## src/rtl/mem_arbiter_if.sv

```systemverilog
// Core-side and memory-side bus bundle of the shared data-memory arbiter.
interface mem_arbiter_if #(
    parameter int unsigned NUM_CORES  = 4,
    parameter int unsigned ADDR_WIDTH = 16,
    parameter int unsigned DATA_WIDTH = 12
);
    logic [NUM_CORES-1:0]            req;
    logic [NUM_CORES-1:0]            we;
    logic [NUM_CORES*ADDR_WIDTH-1:0] addr;
    logic [NUM_CORES*DATA_WIDTH-1:0] wdata;
    logic [NUM_CORES-1:0]            lock;
    logic [NUM_CORES-1:0]            gnt;
    logic [NUM_CORES-1:0]            rvalid;
    logic [DATA_WIDTH-1:0]           rdata;
    logic                            mem_en;
    logic                            mem_we;
    logic [ADDR_WIDTH-1:0]           mem_addr;
    logic [DATA_WIDTH-1:0]           mem_wdata;
    logic [DATA_WIDTH-1:0]           mem_rdata;

    modport slave (
        input  req, we, addr, wdata, lock, mem_rdata,
        output gnt, rvalid, rdata, mem_en, mem_we, mem_addr, mem_wdata
    );

    modport master (
        output req, we, addr, wdata, lock, mem_rdata,
        input  gnt, rvalid, rdata, mem_en, mem_we, mem_addr, mem_wdata
    );
endinterface

```

## src/rtl/mem_arbiter.sv

```systemverilog
// Round-robin arbiter sharing one fixed-latency data-memory port among NUM_CORES cores.
// Define ARB_LOCK_EN to let a granted core hold the bus for up to MAX_LOCK accesses.
module mem_arbiter #(
    parameter int unsigned NUM_CORES  = 4,
    parameter int unsigned ADDR_WIDTH = 16,
    parameter int unsigned DATA_WIDTH = 12,
    parameter int unsigned MEM_LAT    = 2,
    parameter int unsigned MAX_LOCK   = 8
) (
    input  logic          clk,
    input  logic          rst,
    mem_arbiter_if.slave  bus
);
    localparam int unsigned IDX_W = $clog2(NUM_CORES);
    localparam int unsigned LAT_W = (MEM_LAT > 1) ? $clog2(MEM_LAT) : 1;

    typedef enum logic [1:0] {IDLE = 2'd0, ACCESS = 2'd1, WAIT = 2'd2} state_t;

    state_t                 r_state, w_state_n;
    logic [IDX_W-1:0]       r_rr_ptr, w_rr_ptr_n;
    logic [IDX_W-1:0]       r_winner, w_winner_n;
    logic [IDX_W-1:0]       w_win, w_idx, w_win_next;
    logic                   w_found;
    logic [NUM_CORES-1:0]   w_cand;
    logic [LAT_W-1:0]       r_lat, w_lat_n;
    logic [NUM_CORES-1:0]   r_gnt, w_gnt_n, r_rvalid, w_rvalid_n;
    logic [DATA_WIDTH-1:0]  r_rdata, w_rdata_n, r_mem_wdata, w_mem_wdata_n;
    logic                   r_mem_en, w_mem_en_n, r_mem_we, w_mem_we_n;
    logic [ADDR_WIDTH-1:0]  r_mem_addr, w_mem_addr_n;

`ifdef ARB_LOCK_EN
    localparam int unsigned LOCK_W = $clog2(MAX_LOCK + 1);
    logic              r_locked, w_locked_n, w_locked;
    logic [LOCK_W-1:0] r_lock_cnt, w_lock_cnt_n;

    // Locked: only the last winner may be granted, re-armed on its write or its rvalid cycle.
    assign w_locked = (r_state == IDLE) && bus.lock[r_winner] &&
                      (r_locked || ((|r_rvalid) && (r_lock_cnt < LOCK_W'(MAX_LOCK))));
    assign w_cand   = w_locked ? (bus.req & (NUM_CORES'(1) << r_winner)) : bus.req;
`else
    logic w_unused_lock;
    assign w_unused_lock = ^{bus.lock, 32'(MAX_LOCK)};
    assign w_cand        = bus.req;
`endif

    // First requesting core at or after rr_ptr, wrapping.
    always_comb begin
        w_found = 1'b0;
        w_win   = '0;
        w_idx   = '0;
        for (int unsigned k = 0; k < NUM_CORES; k++) begin
            w_idx = IDX_W'((32'(r_rr_ptr) + k) % NUM_CORES);
            if (!w_found && w_cand[w_idx]) begin
                w_found = 1'b1;
                w_win   = w_idx;
            end
        end
    end

    assign w_win_next = (32'(w_win) == NUM_CORES - 1) ? '0 : w_win + 1'b1;

    always_comb begin
        w_state_n     = r_state;
        w_rr_ptr_n    = r_rr_ptr;
        w_winner_n    = r_winner;
        w_lat_n       = r_lat;
        w_gnt_n       = '0;
        w_rvalid_n    = '0;
        w_rdata_n     = r_rdata;
        w_mem_en_n    = 1'b0;
        w_mem_we_n    = 1'b0;
        w_mem_addr_n  = r_mem_addr;
        w_mem_wdata_n = r_mem_wdata;
`ifdef ARB_LOCK_EN
        w_locked_n    = r_locked;
        w_lock_cnt_n  = r_lock_cnt;
`endif
        case (r_state)
            IDLE: begin
`ifdef ARB_LOCK_EN
                w_locked_n = w_locked;
`endif
                if (w_found) begin
                    w_winner_n    = w_win;
                    w_gnt_n       = NUM_CORES'(1) << w_win;
                    w_mem_en_n    = 1'b1;
                    w_mem_we_n    = bus.we[w_win];
                    w_mem_addr_n  = bus.addr[w_win*ADDR_WIDTH +: ADDR_WIDTH];
                    w_mem_wdata_n = bus.wdata[w_win*DATA_WIDTH +: DATA_WIDTH];
                    w_rr_ptr_n    = w_win_next;
                    w_state_n     = ACCESS;
`ifdef ARB_LOCK_EN
                    w_lock_cnt_n  = w_locked ? r_lock_cnt + 1'b1 : LOCK_W'(1);
`endif
                end
            end
            ACCESS: begin
                if (r_mem_we) begin
                    w_state_n  = IDLE;
`ifdef ARB_LOCK_EN
                    w_locked_n = bus.lock[r_winner] && (r_lock_cnt < LOCK_W'(MAX_LOCK));
`endif
                end else begin
                    w_lat_n    = LAT_W'(MEM_LAT - 1);
                    w_state_n  = WAIT;
`ifdef ARB_LOCK_EN
                    w_locked_n = 1'b0;
`endif
                end
            end
            WAIT: begin
                if (r_lat == '0) begin
                    w_rdata_n  = bus.mem_rdata;
                    w_rvalid_n = NUM_CORES'(1) << r_winner;
                    w_state_n  = IDLE;
                end else begin
                    w_lat_n = r_lat - 1'b1;
                end
            end
            default: w_state_n = IDLE;
        endcase
    end

    always_ff @(posedge clk) begin
        if (rst) begin
            r_state     <= IDLE;
            r_rr_ptr    <= '0;
            r_winner    <= '0;
            r_lat       <= '0;
            r_gnt       <= '0;
            r_rvalid    <= '0;
            r_rdata     <= '0;
            r_mem_en    <= 1'b0;
            r_mem_we    <= 1'b0;
            r_mem_addr  <= '0;
            r_mem_wdata <= '0;
`ifdef ARB_LOCK_EN
            r_locked    <= 1'b0;
            r_lock_cnt  <= '0;
`endif
        end else begin
            r_state     <= w_state_n;
            r_rr_ptr    <= w_rr_ptr_n;
            r_winner    <= w_winner_n;
            r_lat       <= w_lat_n;
            r_gnt       <= w_gnt_n;
            r_rvalid    <= w_rvalid_n;
            r_rdata     <= w_rdata_n;
            r_mem_en    <= w_mem_en_n;
            r_mem_we    <= w_mem_we_n;
            r_mem_addr  <= w_mem_addr_n;
            r_mem_wdata <= w_mem_wdata_n;
`ifdef ARB_LOCK_EN
            r_locked    <= w_locked_n;
            r_lock_cnt  <= w_lock_cnt_n;
`endif
        end
    end

    assign bus.gnt       = r_gnt;
    assign bus.rvalid    = r_rvalid;
    assign bus.rdata     = r_rdata;
    assign bus.mem_en    = r_mem_en;
    assign bus.mem_we    = r_mem_we;
    assign bus.mem_addr  = r_mem_addr;
    assign bus.mem_wdata = r_mem_wdata;
endmodule

```

## src/flat_wrapper.sv

```systemverilog
// flat-port wrapper written by rule: the top's interface ports become plain ports
module mem_arbiter_flat 
#(
    parameter int unsigned NUM_CORES  = 4,
    parameter int unsigned ADDR_WIDTH = 16,
    parameter int unsigned DATA_WIDTH = 12,
    parameter int unsigned MEM_LAT    = 2,
    parameter int unsigned MAX_LOCK   = 8
)
  (clk, rst, bus_req, bus_we, bus_addr, bus_wdata, bus_lock, bus_mem_rdata, bus_gnt, bus_rvalid, bus_rdata, bus_mem_en, bus_mem_we, bus_mem_addr, bus_mem_wdata);
  mem_arbiter_if #(.NUM_CORES(NUM_CORES), .ADDR_WIDTH(ADDR_WIDTH), .DATA_WIDTH(DATA_WIDTH)) bus_i ();
  input  logic clk;
  input  logic rst;
  input wire logic [$bits(bus_i.req)-1:0] bus_req;
  input wire logic [$bits(bus_i.we)-1:0] bus_we;
  input wire logic [$bits(bus_i.addr)-1:0] bus_addr;
  input wire logic [$bits(bus_i.wdata)-1:0] bus_wdata;
  input wire logic [$bits(bus_i.lock)-1:0] bus_lock;
  input wire logic [$bits(bus_i.mem_rdata)-1:0] bus_mem_rdata;
  output wire logic [$bits(bus_i.gnt)-1:0] bus_gnt;
  output wire logic [$bits(bus_i.rvalid)-1:0] bus_rvalid;
  output wire logic [$bits(bus_i.rdata)-1:0] bus_rdata;
  output wire logic [$bits(bus_i.mem_en)-1:0] bus_mem_en;
  output wire logic [$bits(bus_i.mem_we)-1:0] bus_mem_we;
  output wire logic [$bits(bus_i.mem_addr)-1:0] bus_mem_addr;
  output wire logic [$bits(bus_i.mem_wdata)-1:0] bus_mem_wdata;
  assign bus_i.req = bus_req;
  assign bus_i.we = bus_we;
  assign bus_i.addr = bus_addr;
  assign bus_i.wdata = bus_wdata;
  assign bus_i.lock = bus_lock;
  assign bus_i.mem_rdata = bus_mem_rdata;
  assign bus_gnt = bus_i.gnt;
  assign bus_rvalid = bus_i.rvalid;
  assign bus_rdata = bus_i.rdata;
  assign bus_mem_en = bus_i.mem_en;
  assign bus_mem_we = bus_i.mem_we;
  assign bus_mem_addr = bus_i.mem_addr;
  assign bus_mem_wdata = bus_i.mem_wdata;
  mem_arbiter #(.NUM_CORES(NUM_CORES), .ADDR_WIDTH(ADDR_WIDTH), .DATA_WIDTH(DATA_WIDTH), .MEM_LAT(MEM_LAT), .MAX_LOCK(MAX_LOCK)) u_core (.clk(clk), .rst(rst), .bus(bus_i));
endmodule
```

## config.mk

```make
export PLATFORM = asap7
export DESIGN_NAME = mem_arbiter_flat
export DESIGN_NICKNAME = d
export VERILOG_FILES = /design/src/rtl/mem_arbiter_if.sv /design/src/rtl/mem_arbiter.sv /design/src/flat_wrapper.sv
export SDC_FILE = /design/constraint.sdc
export NUM_CORES = 1
export LEC_CHECK = 0
export BUFFER_PORTS_ARGS = -buffer_cell BUFx2_ASAP7_75t_R
export CORE_ASPECT_RATIO = 0.6
export CORE_MARGIN = 1.5
export CORE_UTILIZATION = 50
export CORNER = BC
export DETAILED_ROUTE_END_ITERATION = 8
export PLACE_DENSITY_LB_ADDON = 0.1
export SKIP_LAST_GASP = 1
export SLEW_MARGIN = 10
export SYNTH_ARGS = -nofsm -noshare
export SYNTH_HDL_FRONTEND = slang
export SYNTH_SLANG_ARGS = --single-unit
```

## constraint.sdc

```tcl
# times in ps, capacitances in fF
create_clock -name clk -period 460 [get_ports clk]
set_input_delay 23 -clock clk [delete_from_list [all_inputs] [get_ports clk]]
set_output_delay 23 -clock clk [all_outputs]
set_load 2 [all_outputs]
```

==> impl_metrics.yaml, run 1 <==
pwr:
  total_power_mw: 0.721
  leakagePower_nw: 40.2
  cellPowerDensity_nw_per_um2: 10500
  vdd_ir_drop_max_mv: 2.56
timing:
  tns_ps: 0
  fin_crit_ps: 258
  finalHoldViolCount: 0
  maxSlewViolCount: 0
  timing.hold.ws_ps: 3.54
  rsz0062_at_grt: "false"
  slew_headroom: 0.448
  tightest_slew_ps: 177
  max_freq_mhz: 3870
  finalClockSkew_ps: 2.47
  setup_viol: 0
  post-route-period-util: 0.561
clocking:
  clk_pin_slew_worst_paths_ps: 16
  htree_levels: 3
  cts_tree: "done"
  cts.sinks: 57
  cts_buffer_depth: 2
  cts_root_buffer: "BUFx4"
  cts_resized: 0
  post_cts.repair.setup_buffers: 0
  clock_latency_ps: 46
  cts-buffers-inserted: 9
die:
  die_w_um: 16.5
  rows: 29
  start_util: 0.519
  core_area_um2: 106
  dieArea_um2: 184
  floorplan.io_pins: 188
  die_h_um: 11.1
setup_path:
  path_class: "reg -> reg"
  r2r_setup_slack_ps: 202
  cp.arrival_ps: 302
  crit_path_start_kind: "flop"
  worstRegToRegCells: 5
  worstPathMaxFanout: 36
  critPathCaptureType: "flop"
  reg2reg_to: "u_core.bus.mem_addr[2]"
  crit_required_ps: 504
  r2r-start: "u_core.r_rr_ptr[0]"
flow_run:
  cap_violations: 0
placed_design:
  place_area_um2: 65.6
  port_buffers: 183
  hpwl_um: 1130
  routabilityCongestion: 0.557
logic_synthesis:
  ys_seq_area_frac: 0.303
  yosysWarnings: 1
  syn_inst: 415
  ys_ff_latch: 57
  synth_fp_nets: 553
  ys_types: 31
  syn-cell-area_um2: 54.9
  syn-mean-instance-area_um2: 0.132
finish:
  final_nets: 716
  drive_above_1_share: 0.650
  fin_util: 0.650
  fillCellCount: 589
  area_delta_synth_final_pct: 25.1
  fin_area_um2: 68.7
  antenna_cells: 0
grt:
  grt_pass1_vias: 4585
  grt_first_pass_wirelength_um: 2350
  grt_overflow: 0
  grtUsageTotal: 0.101
  grt_start_max_net_pins: 58
routing:
  via_per_inst: 7.80
  ant_nets: 0
  drt-total-wl_um: 1570
  wl_per_cell_um: 2.45
  drt-initial-drc-count: 142
  drc_errors: 0
  vias: 4998
  firstDrtPassIters: 4
worst_hold_path:
  hold_end: "u_core.bus.gnt[0]"
  hold_class: "in -> reg"
  hold_depth: 3
  min_from: "bus_req[3]"
status:
  status: "completed"
-- cells in the mapped netlist --
| cell type | instances | area, µm² |
|---|---|---|
| BUFx4f | 3 | 0.350 |
| BUFx2 | 29 | 2.11 |
| INVx2 | 1 | 0.0583 |
| AOI21x1 | 3 | 0.350 |
| AO221x1 | 10 | 1.46 |
| AOI221x1 | 1 | 0.204 |
| OA21x2 | 3 | 0.306 |
| DFFHQNx1 | 57 | 16.6 |
| OR4x1 | 3 | 0.306 |
| BUFx6f | 12 | 1.75 |
| NAND2x1 | 14 | 1.22 |
| AO21x1 | 31 | 2.71 |
| AOI211x1 | 1 | 0.175 |
| OR3x1 | 5 | 0.437 |
| INVx1 | 64 | 2.80 |
| AO21x2 | 1 | 0.102 |
| OAI22x1 | 1 | 0.146 |
| AO32x1 | 1 | 0.117 |
| OA31x2 | 28 | 6.12 |
| NAND3x1 | 1 | 0.160 |
| NOR2x1 | 1 | 0.0875 |
| AND2x2 | 5 | 0.437 |
| OR2x2 | 2 | 0.175 |
| AND4x1 | 4 | 0.408 |
| AND2x4 | 1 | 0.146 |
| OA211x2 | 99 | 11.5 |
| XNOR2x2 | 1 | 0.160 |
| AO221x2 | 20 | 3.21 |
| OA22x2 | 1 | 0.146 |
| AND3x1 | 7 | 0.612 |
| BUFx3 | 5 | 0.437 |
-- through the flow --
| stage | instances | setup WS (ps) |
|---|---|---|
| finish | 641 | 202 |
| global route | 641 | 194 |
| CTS | 641 | 207 |
| detailed placement | 611 | 186 |
| global placement | 611 | 187 |
| floorplan | 415 | 260 |
-- metal layers --
layer | routed length [µm] | global-route usage
M2 | 605 | 0.236
M3 | 589 | 0.158
M4 | 252 | 0.0574
M5 | 125 | 0.0501
M6 | 0 | 0
M7 | 0 | 0
-- kinds of logic after synthesis --
kind of cell	count (synthesis)	synth area share
XOR/XNOR	1	0.00292
AO/OA/AOI/OAI	200	0.485
AND/OR/NAND/NOR	43	0.0728
flip-flops	57	0.303
buffers and inverters	114	0.137
-- worst max-delay path by stage --
stage / start / slack (ps) / cells past startpoint / to
6_report: u_core.r_rr_ptr[0] / 202 / 5 / u_core.bus.mem_addr[2]
5_1_grt: u_core.r_rr_ptr[0] / 194 / 5 / u_core.bus.mem_addr[2]
4_1_cts: u_core.r_rr_ptr[0] / 207 / 5 / u_core.bus.mem_addr[2]
3_5_place_dp: rst / 186 / 5 / u_core.bus.mem_addr[13]
3_3_place_gp: rst / 187 / 5 / u_core.bus.mem_addr[12]
2_1_floorplan: u_core.r_rr_ptr[0] / 260 / 7 / u_core.bus.mem_addr[14]
-- flip-flops by register name (all words and copies together) (netlist names) --
| signal | count |
|---|---|
| u_core.r_state | 2 |
| u_core.r_lat | 1 |
| u_core.r_winner | 2 |
| u_core.r_rr_ptr | 2 |
| u_core.bus.mem_en | 1 |
| u_core.bus.mem_addr | 16 |
| u_core.bus.rdata | 12 |
| u_core.bus.mem_we | 1 |
| u_core.bus.rvalid | 4 |
| u_core.bus.gnt | 4 |
| u_core.bus.mem_wdata | 12 |
-- critical path, stage by stage, from the launching register on --
cell      delay, ps
DFFHQNx1         54
AO21x1           57
BUFx3            47
OA211x2          34
OA211x2          22
AO221x2          26
-- area by class of cell --
type | count | area [µm²] | share of cell area
multi-input cells | 244 | 30.7 | 0.448
flip-flops and latches | 57 | 16.6 | 0.242
repair buffers | 201 | 14.7 | 0.214
inverters | 65 | 2.86 | 0.0416
clock buffers | 14 | 1.85 | 0.0270
well taps | 58 | 1.69 | 0.0246
clock inverters | 2 | 0.175 | 0.00255
-- power breakdown --
group          internal [mW]  switching (mW)
logic                  0.150           0.140
registers              0.238          0.0149
clock network          0.103          0.0754
total                  0.491           0.230
-- cells in the final DEF, fill, tap and decap left out, drive strengths merged --
master | netlist | routed
NAND2 | 14 | 14
AND4 | 4 | 4
AND2 | 6 | 6
DFFHQN | 57 | 57
AO21 | 32 | 32
AO32 | 1 | 1
OAI22 | 1 | 1
NAND3 | 1 | 1
INV | 65 | 67
OR4 | 3 | 3
OA22 | 1 | 1
AOI221 | 1 | 1
BUF | 49 | 215
AOI211 | 1 | 1
OR2 | 2 | 2
OA211 | 99 | 99
XNOR2 | 1 | 1
OR3 | 5 | 5
AOI21 | 3 | 3
AND3 | 7 | 7
OA21 | 3 | 3
OA31 | 28 | 28
AO221 | 30 | 30
NOR2 | 1 | 1
-- timing repair --
item                                   4_1_cts  5_1_grt
hold buffers                                14        0
setup endpoints to repair                    0        0
endpoints found under the hold margin       16        0
Power figures use the tool's default switching activity.
==> run 2: changes to the inputs <==
Clock period 460 ps to 270 ps, I/O delays scaled along.
==> run 2 against run 1 <==
Net effect:
- maximum frequency grew 9.8%
- critical path depth is 1 higher
- combinational power is 79% higher
- cell area increased by 6.2%
- largest cell class unchanged
- die area stayed put
- sequential cell count unchanged
- register-to-register slack worse by 170 ps
- sequential share of layout area is 1.4 points lower
- critical endpoint is now u_core.bus.mem_addr[13]
- setup slack worse by 170 ps
- first-iteration DRC count rose by 43%
- critical path type unchanged
==> impl_metrics.yaml, run 2 (same netlist as run 1, synthesis figures left out) <==
status:
  status: "completed"
clocking:
  clock_latency_ps: 47
  cts_resized: 0
  clk_pin_slew_worst_paths_ps: 18
  cts_tree: "done"
  post_cts.repair.setup_buffers: 0
  cts.sinks: 57
  htree_levels: 3
  cts_buffer_depth: 2
  holdBufCountCts: 59
  cts-buffers-inserted: 9
  cts_root_buffer: "BUFx4"
die:
  start_util: 0.519
  floorplan.io_pins: 188
  dieArea_um2: 184
  die_h_um: 11.1
  die_w_um: 16.5
  core_area_um2: 106
  rows: 29
routing:
  m4WireLength_um: 236
  vias: 5292
  wirelength_m2_um: 632
  ant_nets: 0
  drt-total-wl_um: 1640
  drc_errors: 0
  wl_per_cell_um: 2.35
  route.m3.wl_um: 625
  firstDrtPassIters: 4
  drt-initial-drc-count: 203
  via_per_inst: 7.60
setup_path:
  path_class: "reg -> reg"
  reg2reg_to: "u_core.bus.mem_addr[13]"
  crit_path_start_kind: "flop"
  worstPathMaxFanout: 23
  r2r_setup_slack_ps: 35
  slowest_stage: "DFFHQNx1"
  cp.arrival_ps: 281
  r2r-start: "u_core.r_rr_ptr[0]"
  crit_required_ps: 316
  worstRegToRegCells: 6
  crit_path_start: "u_core.r_rr_ptr[0]"
  path_cells: "AND3x1 -> AO221x1 -> BUFx6f -> OA31x2 -> OA211x2 -> AO221x2"
  cpPeakStageDelay_ps: 54
  critPathCaptureType: "flop"
worst_hold_path:
  hold_depth: 4
  min_from: "bus_addr[1]"
  hold_end: "u_core.bus.mem_addr[1]"
  hold_class: "in -> reg"
grt:
  grt_start_max_net_pins: 38
  grt_pass1_vias: 4845
  grt_first_pass_wirelength_um: 2460
  grtUsageTotal: 0.106
  grt_overflow: 0
pwr:
  p_sw_mw: 0.418
  leakagePower_nw: 43.0
  cellPowerDensity_nw_per_um2: 16400
  clock_power_share: 0.207
  swShare: 0.350
  total_power_mw: 1.20
  vdd_ir_drop_max_mv: 4.43
  seqPwrFrac: 0.360
  combPwrFrac: 0.433
  internal_power_mw: 0.777
placed_design:
  routabilityCongestion: 0.556
  dp_cells: 621
  port_buffers: 183
  hpwl_um: 1200
timing:
  slew_headroom: 0.754
  maxSlewViolCount: 0
  max_freq_mhz: 4250
  finalHoldViolCount: 0
  setup_viol: 0
  tns_ps: 0
  finalClockSkew_ps: 3.61
  tightest_slew_ps: 78.8
  rsz0062_at_grt: "false"
  fin_crit_ps: 235
  post-route-period-util: 0.871
finish:
  layout_commonest_cell: "BUFx2"
  area_delta_synth_final_pct: 32.9
  fillCellCount: 574
  final_cell_mix: "BUFx2, OA211x2, INVx1, DFFHQNx1, AO21x1"
  antenna_cells: 0
  drive_above_1_share: 0.680
  final_nets: 771
  final_cells: 696
  largest_reg_flops: 16
flow_run:
  cap_violations: 0
==> run 2: stage by stage <==
stage / cell area (µm²) / utilization / hold WS (ps) / setup WS (ps)
2_1_floorplan: 54.9 / - / 21.7 / 70.1
3_3_place_gp: 66.8 / 0.632 / 31.2 / 45.5
3_5_place_dp: 66.8 / 0.632 / 31.9 / 42.4
4_1_cts: 72.9 / 0.690 / 5.30 / 46.3
5_1_grt: 72.9 / 0.690 / 5.09 / 34.0
6_report: 72.9 / 0.690 / 6.54 / 34.9
==> run 2: critical path, delay by kind of cell, from the launching register on <==
family / cells / cell delay [ps]
AND/OR/NAND/NOR: 1 / 19
flip-flops: 1 / 54
buffers and inverters: 1 / 28
AO/OA/AOI/OAI: 4 / 115
==> run 2: final cells by class <==
cell class / instances / area [µm²] / area share
well taps: 58 / 1.69 / 0.0232
clock inverters: 7 / 0.860 / 0.0118
flip-flops and latches: 57 / 16.6 / 0.228
multi-input cells: 244 / 30.7 / 0.422
repair buffers: 256 / 19.2 / 0.264
inverters: 65 / 2.86 / 0.0392
clock buffers: 9 / 0.919 / 0.0126
==> run 2: how the worst max path moves through the flow <==
stage                     cells past startpoint  slack [ps]                 endpoint
after floorplan                               7          70  u_core.bus.mem_addr[14]
final                                         6          35  u_core.bus.mem_addr[13]
after CTS                                     6          46  u_core.bus.mem_wdata[6]
after global placement                        6          45  u_core.bus.mem_addr[12]
after detailed placement                      6          42   u_core.bus.mem_addr[6]
after global routing                          6          34   u_core.bus.mem_addr[6]
==> run 2: power groups by stage <==
stage,combinational (mW),sequential (mW),clock [mW]
final,0.518,0.430,0.247
after global routing,0.539,0.432,0.260
after CTS,0.517,0.431,0.249
after detailed placement,0.494,0.443,0
after global placement,0.490,0.442,0
after floorplan,0.396,0.439,0
==> run 2: routing by layer <==
metal  vias to the layer above  part of all wire  track usage
M1                        1991                 -            -
M2                        2757              0.39        0.242
M3                         436              0.38        0.171
M4                         108              0.14       0.0580
M5                           0             0.087       0.0546
M6                           0                 0            0
M7                           -                 0            0
==> run 3: changes to the inputs <==
Settings changed: REMOVE_ABC_BUFFERS set to 1.
==> run 3 against run 2 <==
Net effect:
- sequential cell count did not move
- maximum frequency rose by 3.5%
- non-clock buffer count did not move
- highest routed layer unchanged
- global-route usage fell by 0.29 points
- largest cell class unchanged
==> impl_metrics.yaml, run 3 (same netlist as run 1, synthesis figures left out) <==
timing:
  tightest_slew_ps: 107
  fin_crit_ps: 227
  tns_ps: 0
  finalClockSkew_ps: 2.76
  slew_headroom: 0.667
  finalHoldViolCount: 0
  post-route-period-util: 0.842
  finalWorstSetupSlack_ps: 42.7
  maxSlewViolCount: 0
  timing.hold.ws_ps: 7.98
  setup_viol: 0
  max_freq_mhz: 4400
  rsz0062_at_grt: "false"
finish:
  largest_reg_flops: 16
  final_nets: 771
  fin_area_um2: 72.7
  final_cell_mix: "BUFx2, OA211x2, INVx1, DFFHQNx1, AO21x1"
  seq_area_um2: 16.6
  antenna_cells: 0
  multi_input_area_um2: 30.7
  fillCellCount: 597
  area_delta_synth_final_pct: 32.4
  drive_above_1_share: 0.680
  layout_commonest_cell: "BUFx2"
pwr:
  p_sw_mw: 0.394
  swShare: 0.323
  clock_power_share: 0.226
  internal_power_mw: 0.825
  cellPowerDensity_nw_per_um2: 16800
  seqPwrFrac: 0.354
  vdd_ir_drop_max_mv: 5.63
  leakagePower_nw: 42.8
  combPwrFrac: 0.420
placed_design:
  port_buffers: 183
  pre_cts_ws_ps: 48.7
  hpwl_um: 1140
  place_area_um2: 66.5
  routabilityCongestion: 0.558
worst_hold_path:
  hold_class: "in -> reg"
  hold_depth: 4
setup_path:
  slowest_stage: "DFFHQNx1"
  critPathCaptureType: "flop"
  worstPathMaxFanout: 28
  crit_required_ps: 314
  path_depth: 6
  cpPeakStageDelay_ps: 53
  worstRegToRegCells: 6
  path_class: "reg -> reg"
  crit_path_start_kind: "flop"
  critPathBufInv: 1
  crit_family: "compound AO/OA/AOI/OAI gates"
  cp.arrival_ps: 271
  path_cells: "AND3x1 -> AO221x1 -> BUFx3 -> OA31x2 -> OA211x2 -> AO221x2"
clocking:
  clk_pin_slew_worst_paths_ps: 16
  cts-buffers-inserted: 9
  holdBufCountCts: 58
  cts_tree: "done"
  cts_buffer_depth: 2
  clock_latency_ps: 46
  post_cts.repair.setup_buffers: 0
  cts.sinks: 57
  cts_root_buffer: "BUFx4"
  cts_resized: 0
  htree_levels: 3
routing:
  vias: 5204
  wl_per_cell_um: 2.30
  route.m3.wl_um: 657
  m4WireLength_um: 241
  drt-total-wl_um: 1600
  drc_errors: 0
  wirelength_m2_um: 576
  drt-initial-drc-count: 160
  ant_nets: 0
  via_per_inst: 7.48
  firstDrtPassIters: 4
grt:
  grt_first_pass_wirelength_um: 2420
  grt_pass1_vias: 4828
  grtUsageTotal: 0.103
  grt_start_max_net_pins: 38
  grt_overflow: 0
die:
  floorplan.io_pins: 188
  rows: 29
  dieArea_um2: 184
  core_area_um2: 106
  die_w_um: 16.5
  die_h_um: 11.1
  start_util: 0.519
flow_run:
  cap_violations: 0
status:
  status: "completed"
run 3: cell types whose count changed in the layout (fill, tap and decap cells not counted), sizes merged:
cell     before  now
BUF         265  269
CKINVDC       1    0
INV          71   68
run 3: cell type report:
| class | count | share of cell area |
|---|---|---|
| clock buffers | 13 | 0.0217 |
| clock inverters | 3 | 0.00341 |
| inverters | 65 | 0.0393 |
| multi-input cells | 244 | 0.423 |
| flip-flops and latches | 57 | 0.229 |
| well taps | 58 | 0.0233 |
| repair buffers | 256 | 0.260 |
run 3: worst paths after layout:
| check | end | from | slack, ps |
|---|---|---|---|
| setup / recovery | u_core.bus.mem_wdata[10] | u_core.r_rr_ptr[0] | 43 |
| hold / removal | u_core.bus.mem_addr[15] | bus_addr[15] | 8 |
| setup reg to reg | u_core.bus.mem_wdata[10] | u_core.r_rr_ptr[0] | 43 |
| hold reg to reg | u_core.bus.rvalid[3] | u_core.r_winner[0] | 43 |
run 3: through the flow:
| stage | power (mW) | instances | utilization |
|---|---|---|---|
| 2_1_floorplan | 0.785 | 366 | - |
| 3_3_place_gp | 0.928 | 621 | 0.630 |
| 3_5_place_dp | 0.933 | 621 | 0.630 |
| 4_1_cts | 1.22 | 695 | 0.687 |
| 5_1_grt | 1.26 | 696 | 0.687 |
| 6_report | 1.22 | 696 | 0.687 |
run 3: worst min-delay path: cells and delay by family:
kind | cells | cell delay [ps]
AOI/OAI and AO/OA | 2 | 29
buffers and inverters | 2 | 23
run 3: layer usage:
metal | share of wire | GRT usage
M2 | 0.36 | 0.225
M3 | 0.41 | 0.174
M4 | 0.15 | 0.0591
M5 | 0.077 | 0.0525
M6 | 0 | 0
M7 | 0 | 0
run 3: power groups by stage:
stage / Combinational, mW / Sequential [mW] / Clock (mW)
detailed placement: 0.491 / 0.443 / 0
global route: 0.534 / 0.433 / 0.289
floorplan: 0.345 / 0.440 / 0
finish: 0.512 / 0.431 / 0.276
global placement: 0.486 / 0.442 / 0
CTS: 0.512 / 0.432 / 0.278
